**config.mk**
```make
export PLATFORM = ihp-sg13g2
export DESIGN_NAME = cache_fill_fsm
export DESIGN_NICKNAME = d
export VERILOG_FILES = /design/src/rtl/cache_fill_fsm.sv
export SDC_FILE = /design/constraint.sdc
export NUM_CORES = 1
export LEC_CHECK = 0
export ABC_AREA = 0
export BUFFER_PORTS_ARGS = -buffer_cell sg13g2_buf_2
export CAP_MARGIN = 20
export CORE_MARGIN = 20
export CORE_UTILIZATION = 35
export DETAILED_ROUTE_END_ITERATION = 12
export SYNTH_ARGS = -nofsm -noshare
export SYNTH_HDL_FRONTEND = slang
export SYNTH_SLANG_ARGS = --single-unit
```
**constraint.sdc**
```tcl
create_clock -name clk -period 1.7 [get_ports clk]
set_input_delay 0.085 -clock clk [delete_from_list [all_inputs] [get_ports clk]]
set_output_delay 0.085 -clock clk [all_outputs]
set_load 0.02 [all_outputs]
```
**src/rtl/cache_fill_fsm.sv**
```systemverilog
// Cache line fill controller.
// On a miss, this block issues eight back-to-back 16-bit word reads for the
// 16-byte line that contains the missed address. It writes each returned word
// into the cache data array, counting only memory_data_valid pulses, so it
// does not rely on any particular memory latency. The tag/valid strobe is
// raised together with the eighth data write. A reset during a fill abandons
// the line without writing its tag, so a partial line is never marked valid.
module cache_fill_fsm (
  input  logic        clk,
  input  logic        rst,
  input  logic        miss_detected,
  input  logic [15:0] miss_address,
  input  logic        memory_data_valid,
  input  logic [15:0] memory_data_in,
  output logic        fsm_busy,
  output logic        memory_read,
  output logic [15:0] memory_address,
  output logic        write_data_array,
  output logic        write_tag_array,
  output logic [2:0]  word_num,
  output logic [15:0] cache_address,
  output logic [15:0] cache_data_out
);

  typedef enum logic {
    S_IDLE = 1'b0,
    S_FILL = 1'b1
  } state_t;

  state_t      r_state;
  logic [11:0] r_base_line;   // line-aligned base address, bits [15:4]
  logic [3:0]  r_req_cnt;     // requests issued so far, 0..8
  logic [2:0]  r_rcv_cnt;     // words received so far, mod 8

  logic w_in_fill;
  logic w_req_issue;
  logic w_data_wr;
  logic w_last_wr;

  // Request issue and data receive run concurrently; only the receive side ends the fill
  always_comb begin
    w_in_fill   = (r_state == S_FILL);
    w_req_issue = w_in_fill && (r_req_cnt < 4'd8);
    w_data_wr   = w_in_fill && memory_data_valid;
    w_last_wr   = w_data_wr && (r_rcv_cnt == 3'd7);
  end

  // State, line base and both counters; reset abandons any fill in progress
  always_ff @(posedge clk) begin
    if (rst) begin
      r_state     <= S_IDLE;
      r_base_line <= '0;
      r_req_cnt   <= '0;
      r_rcv_cnt   <= '0;
    end else begin
      case (r_state)
        S_IDLE: begin
          if (miss_detected) begin
            r_base_line <= miss_address[15:4];
            r_req_cnt   <= '0;
            r_rcv_cnt   <= '0;
            r_state     <= S_FILL;
          end
        end
        S_FILL: begin
          if (w_req_issue) begin
            r_req_cnt <= r_req_cnt + 4'd1;
          end
          if (w_data_wr) begin
            r_rcv_cnt <= r_rcv_cnt + 3'd1;
          end
          if (w_last_wr) begin
            r_state <= S_IDLE;
          end
        end
        default: r_state <= S_IDLE;
      endcase
    end
  end

  // Outputs: a decode of the registered state plus the returned-data valid strobe
  always_comb begin
    fsm_busy         = w_in_fill;
    memory_read      = w_req_issue;
    memory_address   = w_req_issue ? {r_base_line, r_req_cnt[2:0], 1'b0} : '0;
    write_data_array = w_data_wr;
    write_tag_array  = w_last_wr;
    word_num         = w_in_fill ? r_rcv_cnt : '0;
    cache_address    = w_in_fill ? {r_base_line, r_rcv_cnt, 1'b0} : miss_address;
    cache_data_out   = memory_data_in;
  end

endmodule

```
-- Word-level counts from Yosys, hierarchy flattened
Index checks and enable logic that the tools add are counted.
- flip-flop bits (word level): 20
- output and inout bits: 55
- muxes and demuxes: 12
- $add $sub $neg: 2
- reductions and logical operators: 6
- magnitude comparators: 1
- equality and inequality tests: 4
- bitwise logic cells: 1
- operator list (cell ; number):
    $mux W16 ; 2
    $mux W3 ; 3
    $mux W4 ; 2
    $pmux W4 S2 ; 1
    $pmux W3 S2 ; 1
    $reduce_and A2 Y1 ; 3
    $add A4 B1 Y4 const B ; 1
    $lt A4 B4 Y1 const B ; 1
    $ne A2 B2 Y1 const B ; 2
    $add A3 B1 Y3 const B ; 1
    $eq A3 B3 Y1 const B ; 1
    $logic_and A1 B1 Y1 ; 3
    $mux W1 ; 2
    $ne A2 B1 Y1 const B ; 1
    $pmux W1 S2 ; 1
    $not A1 Y1 ; 1

-- Depth between registers and ports, before layout
Gate-level depths: netlist of the first run.
- word-level depth: 4
- depth in mapped cells: 6
- depth with buffers taken out: 4

-- Worst setup path before layout of the first run
No wires, ideal clock.
- path type: reg-to-reg
- from: register r_state, in the netlist fsm_busy
- to: register r_state, in the netlist fsm_busy
- stages on the path, launching flop included: 5
- required time: 1.577 ns
- data arrival time: 0.780 ns
- path slack: 0.797 ns
- period minus slack after synthesis: 0.903 ns
- cell sequence: dfrbpq_1 -> buf_16 -> and2_1 -> and3_1 -> nor3_1
- word-level cells in the longest chain between the ends: 4
- ends and longest elaborated chain (what ; RTL line ; RTL):
    start, declared ; 30 ; state_t r_state;
    start signal, assigned ; 51 ; r_state <= S_IDLE;
    start signal, assigned ; 62 ; r_state <= S_FILL;
    start signal, assigned ; 73 ; r_state <= S_IDLE;
    $logic_and A1 B1 Y1 ; 44 ; w_data_wr = w_in_fill && memory_data_valid;
    $logic_and A1 B1 Y1 ; 45 ; w_last_wr = w_data_wr && (r_rcv_cnt == 3'd7);
    named net write_tag_array ; 19 ; output logic write_tag_array,
    $mux W1 ; 72 ; if (w_last_wr) begin
    $pmux W1 S2 ; 56 ; case (r_state)
The timed path passes the listed nets, and every way through them passes these cells.
A chain may end at the register's enable or synchronous reset.

-- Worst setup path in the final report of the first run
- from: register r_state, in the netlist fsm_busy
- to: output memory_address[8]
- word-level cells in the longest chain between the ends: 2
- ends and longest elaborated chain (what ; RTL line ; RTL):
    $logic_and A1 B1 Y1 ; 43 ; w_req_issue = w_in_fill && (r_req_cnt < 4'd8);
    $mux W16 ; 85 ; memory_address = w_req_issue ? {r_base_line, r_req_cnt[2:0], 1'b0} : '0;
    end, declared ; 17 ; output logic [15:0] memory_address,
No other way between the ends.

==> results.yml, run 1 <==
yosys:
  syn_avg_cell_area_um2: 16.51
  synth_seq_cells: 20
  ys_warn_count: 1
  synthTopCellsByCount: "20 x dfrbpq_1, 19 x and2_1, 18 x buf_1, 18 x nand2_1, 15 x mux2_1"
  synthTopCellsByArea: "dfrbpq_1 39%, mux2_1 11%, and2_1 6.9%"
  synth-seq-area-share_pct: 39.05
  syn_area_um2: 2509
  ys.flop_type: "dfrbpq_1"
  syn_inst: 152
  synth_top_area_share_pct: 39.05
  synth_cell_type_count: 31
  netlist.top_cell.by_area: "dfrbpq_1"
  yosysMostFrequentCell: "dfrbpq_1"
power_and_ir_drop:
  swShare_pct: 19.67
  p_leak_nw: 247.8
  internal_power_mw: 0.8435
  power.switching_mw: 0.2066
  combPwrFrac_pct: 16.2
  powerDensity_nw_per_um2: 355.4
  pwr-share-seq_pct: 64.1
  ir_worst_vdd_uv: 2151
  pwr-share-clk_pct: 19.7
floorplanning:
  die_h_um: 124.7
  ios: 91
  rows: 21
  dieArea_um2: 15540
  core_um2: 6706
  die_x_um: 124.7
  tapcell.inserted: 0
  start_util_pct: 37.42
clocking:
  cts_buffers: 5
  cts_hold_repair.buffers: 0
  clkSlewWorstSetupHoldPaths_ns: 0.04
  cts.sink_count: 20
  cts_tree: "built"
  cts_resized: 0
  h-tree-depth: 2
  cts_setup_buffers: 0
  cts-root-buf: "buf_4"
  clockBufferDepth: 2
  clock_latency_ns: 0.18
placement:
  dpl.hpwl_um: 4208
  port_buffers: 57
  numPlacedInstances: 212
  place_congestion: 0.5333
final_layout:
  diodes: 0
  final_cells: 217
  drive_gt1_share_pct: 40.09
  syn_to_final_growth_pct: 17.79
  final_nets: 255
routing:
  vias_per_cell: 5.055
  ant_nets: 0
  wl_per_cell_um: 23.23
  drtIter0Drc: 34
  dr.pass1.iters: 3
  metal3_length_um: 2589
  wirelength_um: 5040
  wl_metal2_um: 2392
  drc_errors: 0
  dr_wl_metal4_um: 58
  routed-via-count: 1097
global_routing:
  globalRouteTotalUtil_pct: 4.352
  grt_overflow: 0
  grt_pass1_wl_um: 7552
  grt_max_degree: 9
  antenna_found_initial: 0
  grt_pass1_vias: 1155
run:
  drv_cap: 0
sta:
  max_freq_mhz: 776.4
  slew_headroom_pct: 89.78
  setup-violations-final: 0
  hold_violations: 0
  fin_crit_sh_pct: 75.77
  drv_fanout: 0
  rsz0062_at_grt: "false"
  drv_slew: 0
  period_minus_slack_ns: 1.288
  fin_skew_ns: 0.005350
  tns_ns: 0
  tightest_slew_ns: 0.2563
critical_path:
  cp-start-kind: "register"
  reg2reg_from: "fsm_busy$_SDFF_PP0_"
  worst-setup-path-type: "reg -> out"
  critPathArrivalTime_ns: 1.20
  path_max_fanout: 8
  cp.required_ns: 1.62
  cp-startpoint: "fsm_busy$_SDFF_PP0_"
  endpoint_kind: "output port"
worst_hold_path:
  hp-start: "rst"
  hold_path_class: "in -> reg"
run_status:
  status: "finished, final reports clean"
metal layers:
layer / vias to the layer above / track usage, % / share of wire (%)
Metal1: 607 / - / -
Metal2: 472 / 9.272 / 47
Metal3: 18 / 7.944 / 51
Metal4: 0 / 0.3612 / 1.2
Metal5: - / 0 / 0
path summary, 6_finish.rpt:
check	depth (start not counted)	slack (ns)	end
setup / recovery	6	0.41	memory_address[8]
hold / removal	2	0.05	r_base_line[11]$_SDFFE_PP0P_
setup reg to reg	5	0.50	r_rcv_cnt[2]$_SDFFE_PP0P_
hold reg to reg	2	0.31	r_base_line[2]$_SDFFE_PP0P_
through the flow:
step	power [mW]	utilization [%]	worst slack, ns	area [um2]	hold WS [ns]
finish	1.050	44.07	0.4119	2956	0.04721
global route	1.087	44.07	0.2685	2956	0.04582
CTS	1.061	44.07	0.3726	2956	0.04673
detailed placement	0.8526	42.99	0.5178	2883	0.1701
global placement	0.8510	42.99	0.5500	2883	0.1701
floorplan	0.8303	-	0.7970	2647	0.1860
state kept, by name (all words and copies together) (netlist names):
name	cells
r_base_line	12
r_req_cnt	4
fsm_busy	1
r_rcv_cnt	3
critical path, stage by stage, from the launching register on:
cell and delay, ns:
dfrbpq_1 0.28, nand2b_2 0.12, inv_2 0.08, buf_1 0.13, buf_1 0.19, and2_1 0.13
buf_2 0.10
power by group through the flow:
stage	registers, mW	logic [mW]	clock network (mW)
floorplan	0.677	0.153	0
global placement	0.680	0.171	0
detailed placement	0.681	0.172	0
CTS	0.673	0.173	0.215
global route	0.675	0.186	0.227
finish	0.673	0.170	0.207
cells in the final DEF (no fill, tap or decap):
master	count
or2_1	1
nand2b_2	3
tielo	1
or3_1	1
buf_4	5
xor2_1	1
nor3_1	1
nor2b_2	1
tiehi	20
buf_1	10
nand3_1	2
nand3b_1	3
and2_1	19
nand2_2	9
nor2_2	1
a21oi_1	8
nand2_1	18
dfrbpq_1	20
mux2_1	15
inv_2	1
nor2_1	1
a22oi_1	1
nand4_1	2
o21ai_1	1
a21oi_2	10
nand2b_1	2
inv_1	1
buf_2	57
nor2b_1	1
and3_1	1
cell type report:
class / count / area (um2)
multi-input combinational: 102 / 1149
timing repair buffer: 67 / 589.7
fill: 420 / 3750
tie: 21 / 152.4
sequential: 20 / 979.8
inverter: 2 / 12.70
clock buffer: 5 / 72.58
cell families (layout without fill, tap and decap cells):
group,after synthesis,count (layout),share of synthesized area (%)
flip-flops,20,20,39.05
AND/OR/NAND/NOR,66,66,24.87
multiplexers,15,15,10.85
XOR/XNOR,1,1,0.5785
buffers and inverters,28,74,14.61
AO/OA/AOI/OAI,20,20,9.471
other,2,21,0.5785
Power figures use the tool's default switching activity.
==> run 2, diff against run 1 <==
PLACE_DENSITY = 0.67   (was not set)
clock period = 1.12 ns   (was 1.7 ns; I/O delays follow)
==> run 2 against run 1 <==
  * Count of clock-buffer cells in the layout unchanged
  * Cell area is 0.98% higher
  * Via count is 0.27% higher
  * Worst hold slack got worse by 0.0039 ns
  * Critical path depth fell by 2
  * Cell count is 0.92% higher
  * Clock power is 55% higher
  * Largest cell class unchanged
==> results.yml, run 2 (synthesized netlist as in run 1, its figures left out) <==
final_layout:
  drive_gt1_share_pct: 42.01
  final_nets: 257
  diodes: 0
  fillers: 434
  final_cell_mix: "60 x buf_2, 20 x tiehi, 19 x and2_1, 19 x dfrbpq_1, 18 x nand2_1"
  final_cell_area_um2: 2985
  largestRegisters: "r_base_line (12), r_req_cnt (4), r_rcv_cnt (3)"
  layout.cells.most_common: "buf_2"
  largest_register_ffs: 12
  syn_to_final_growth_pct: 18.94
  top_register: "r_base_line"
  fin_util_pct: 44.51
clocking:
  clockBufferDepth: 2
  cts.sink_count: 20
  h-tree-depth: 2
  cts_tree: "built"
  cts_hold_repair.buffers: 0
  cts-root-buf: "buf_4"
  cts_buffers: 5
  clock_latency_ns: 0.19
  cts_setup_buffers: 0
  cts_resized: 0
  clkSlewWorstSetupHoldPaths_ns: 0.04
critical_path:
  path_cells: "buf_4 > buf_1 > mux2_1 > buf_2"
  worst-setup-path-type: "reg -> out"
  cp.required_ns: 1.06
  path_max_fanout: 8
  cp_slowest_cell: "dfrbpq_2"
  endpoint_kind: "output port"
  critPathArrivalTime_ns: 0.98
  max_stage_delay_ns: 0.23
  cp-start-kind: "register"
floorplanning:
  die_x_um: 124.7
  core_um2: 6706
  ios: 91
  dieArea_um2: 15540
  rows: 21
  die_h_um: 124.7
  tapcell.inserted: 0
  start_util_pct: 37.42
power_and_ir_drop:
  power.total_mw: 1.608
  ir_worst_vdd_uv: 3139
  powerDensity_nw_per_um2: 538.7
  p_leak_nw: 244.6
placement:
  place_congestion: 0.5452
  dpl.hpwl_um: 4106
  dpl_cell_area_um2: 2901
  port_buffers: 57
routing:
  routed-via-count: 1100
  ant_nets: 0
  drc_errors: 0
  wl_per_cell_um: 23.17
  vias_per_cell: 5.023
  wirelength_um: 5074
  drtIter0Drc: 60
  dr.pass1.iters: 4
sta:
  whs_ns: 0.04332
  tightest_slew_ns: 0.2682
  period_minus_slack_ns: 1.037
  drv_slew: 0
  slew_headroom_pct: 89.30
  fin_skew_ns: 0.004188
  max_freq_mhz: 964.5
  fin_crit_sh_pct: 92.57
  tns_ns: 0
  drv_fanout: 0
  rsz0062_at_grt: "false"
  hold_violations: 0
  setup-violations-final: 0
global_routing:
  globalRouteTotalUtil_pct: 4.482
  grt_pass1_wl_um: 7588
  grt_overflow: 0
  grt_pass1_vias: 1222
  grt_max_degree: 9
  antenna_found_initial: 0
run_status:
  status: "finished, final reports clean"
run:
  drv_cap: 0
worst_hold_path:
  hold_path_class: "in -> reg"
run 2: cell count changes in the layout (fill, tap and decap cells not counted), sizes merged:
cell | before | now
buf | 72 | 74
run 2: critical path, delay by kind of cell (launching register included):
family                 cells  cell delay, ns
muxes                      1            0.18
DFF                        1            0.23
buffers and inverters      3            0.37
run 2: power by group:
part | switching, mW | internal, mW | total (mW)
registers | 0.0191 | 1.00 | 1.02
logic | 0.146 | 0.119 | 0.264
clock network | 0.157 | 0.164 | 0.321
run 2: routing by layer:
layer	track usage [%]	routed length [um]
Metal2	9.813	2432
Metal3	8.218	2617
Metal4	0.06020	24
Metal5	0	0
run 2: per-stage QoR:
stage | std cells | setup WS, ns
3_3_place_gp | 214 | 0.1855
2_1_floorplan | 171 | 0.2170
3_5_place_dp | 214 | 0.1757
4_1_cts | 219 | 0.01850
5_1_grt | 219 | 0.01209
6_report | 219 | 0.08318
run 2: worst paths after layout:
check | from | to | slack (ns) | cells after the start
max | fsm_busy$_SDFF_PP0_ | cache_address[10] | 0.08 | 4
min | miss_address[5] | r_base_line[1]$_SDFFE_PP0P_ | 0.04 | 3
max reg2reg | fsm_busy$_SDFF_PP0_ | r_base_line[10]$_SDFFE_PP0P_ | 0.20 | 4
min reg2reg | r_base_line[4]$_SDFFE_PP0P_ | r_base_line[4]$_SDFFE_PP0P_ | 0.31 | 2
run 2: final cells by class:
class	instances	area (um2)	share of cell area, %
multi-input combinational	102	1149	38.48
sequential	20	981.6	32.89
timing repair buffer	69	616.9	20.67
tie	21	152.4	5.106
clock buffer	5	72.58	2.432
inverter	2	12.70	0.4255
==> run 3, diff against run 2 <==
CELL_PAD_IN_SITES_DETAIL_PLACEMENT = 0   (was not set)
CELL_PAD_IN_SITES_GLOBAL_PLACEMENT = 2   (was not set)
CORE_UTILIZATION = 24   (was 35)
PLACE_DENSITY = not set   (was 0.67)
PLACE_DENSITY_LB_ADDON = 0.1   (was not set)
==> run 3 against run 2 <==
  * Global-route usage fell by 0.54 points
  * Die area grew 30%
  * Register-to-register slack improved by 0.05 ns
  * First-iteration DRC count is 48% lower
  * Via count up 2.0%
  * Maximum frequency decreased by 0.58%
  * Setup slack worse by 0.0061 ns
==> results.yml, run 3 (synthesized netlist as in run 1, its figures left out) <==
critical_path:
  cp_slowest_cell: "dfrbpq_2"
  cp.required_ns: 1.06
  cp_common_cell: "buf_2"
  path_cells: "buf_8 > buf_2 > and2_1 > and3_1 > buf_2"
  path_max_fanout: 8
  worst-setup-path-type: "reg -> out"
  endpoint_kind: "output port"
  critPathArrivalTime_ns: 0.99
  max_stage_delay_ns: 0.24
  critPathTopFamily: "buffers and inverters"
  cp_num_buf_inv: 3
  cp-start-kind: "register"
placement:
  numPlacedInstances: 214
  port_buffers: 57
  dpl.hpwl_um: 4780
  place_congestion: 0.5360
routing:
  drtIter0Drc: 31
  vias_per_cell: 5.123
  routed-via-count: 1122
  dr.pass1.iters: 4
  drc_errors: 0
  ant_nets: 0
  wl_per_cell_um: 26.17
  wl_metal2_um: 3040
  dr_wl_metal4_um: 17
  wirelength_um: 5732
  metal3_length_um: 2674
run:
  drv_cap: 0
sta:
  drv_fanout: 0
  fin_crit_sh_pct: 93.12
  drv_slew: 0
  max_freq_mhz: 958.9
  whs_ns: 0.04406
  hold_violations: 0
  period_minus_slack_ns: 1.043
  tightest_slew_ns: 0.2373
  setup-violations-final: 0
  fin_skew_ns: 0.001182
  tns_ns: 0
  slew_headroom_pct: 90.53
  rsz0062_at_grt: "false"
power_and_ir_drop:
  powerDensity_nw_per_um2: 541.7
  power.total_mw: 1.626
  p_leak_nw: 446.6
  ir_worst_vdd_uv: 2664
floorplanning:
  ios: 91
  core_um2: 10000
  die_h_um: 142.3
  rows: 26
  start_util_pct: 25.09
  dieArea_um2: 20240
  die_x_um: 142.3
  tapcell.inserted: 0
global_routing:
  grt_overflow: 0
  globalRouteTotalUtil_pct: 3.944
  grt_pass1_vias: 1222
  grt_max_degree: 9
  grt_pass1_wl_um: 8402
  antenna_found_initial: 0
clocking:
  clock_latency_ns: 0.19
  clockBufferDepth: 2
  cts_tree: "built"
  h-tree-depth: 2
  cts-root-buf: "buf_4"
  cts_buffers: 5
  clkSlewWorstSetupHoldPaths_ns: 0.04
  cts_setup_buffers: 0
  cts.sink_count: 20
final_layout:
  largestRegisters: "r_base_line (12), r_req_cnt (4), r_rcv_cnt (3)"
  fillers: 705
  final_cell_mix: "60 x buf_2, 20 x tiehi, 19 x and2_1, 19 x dfrbpq_1, 18 x nand2_1"
  final_nets: 257
  diodes: 0
  drive_gt1_share_pct: 42.47
  top_register: "r_base_line"
  seqCellArea_um2: 981.6
  syn_to_final_growth_pct: 19.60
  multiInputGateArea_um2: 1149
  final_cells: 219
  largest_register_ffs: 12
  layout.cells.most_common: "buf_2"
  fin_util_pct: 30.01
worst_hold_path:
  hold_path_class: "in -> reg"
run_status:
  status: "finished, final reports clean"
-- run 3: cell types whose count changed in the layout (fill, tap and decap cells not counted) --
cell	delta
buf_8	+1
buf_1	-1
-- run 3: worst reg2reg max path, delay by kind of cell, from the launching register on --
kind,cells,stage delay (ns)
buf+inv,1,0.22
simple gates,2,0.25
compound gates,1,0.06
flops,1,0.23
-- run 3: per-layer routing --
metal / GRT usage, % / part of all wire (%) / vias to the layer above
Metal3: 6.735 / 47 / 10
Metal1: - / - / 614
Metal2: 9.310 / 53 / 498
Metal5: 0 / 0 / -
Metal4: 0.02339 / 0.30 / 0
-- run 3: path summary, 6_finish.rpt --
check | startpoint | to | slack [ns] | cells past startpoint
setup / recovery | fsm_busy$_SDFF_PP0_ | write_tag_array | 0.08 | 5
setup reg to reg | fsm_busy$_SDFF_PP0_ | r_base_line[10]$_SDFFE_PP0P_ | 0.25 | 4
hold reg to reg | r_req_cnt[3]$_SDFFE_PP0P_ | r_req_cnt[3]$_SDFFE_PP0P_ | 0.31 | 2
hold / removal | miss_address[7] | r_base_line[3]$_SDFFE_PP0P_ | 0.04 | 3
-- run 3: what timing repair did --
action | in CTS | in global routing
gates resized for setup | 3 | 3
hold buffers | 0 | 0
pin swaps | 0 | 0
setup endpoints to repair | 16 | 14
-- run 3: final cells by class --
class / instances / area share [%]
clock buffers: 5 / 2.418
inverters: 2 / 0.4232
multi-input cells: 102 / 38.27
flip-flops and latches: 20 / 32.71
tie cells: 21 / 5.079
repair buffers: 69 / 21.10
-- run 3: through the flow --
step	cell area [um2]	setup slack, ns
after floorplan	2647	0.2170
after global placement	2903	0.1619
after detailed placement	2903	0.1159
after CTS	2985	0.01981
after global routing	3001	0.004451
final	3001	0.07709
-- run 3: report_power, final --
group          internal (mW)  total, mW  switching, mW
logic                  0.123      0.273          0.150
registers               1.00       1.02         0.0196
clock network          0.164      0.331          0.166
total                   1.29       1.63          0.336
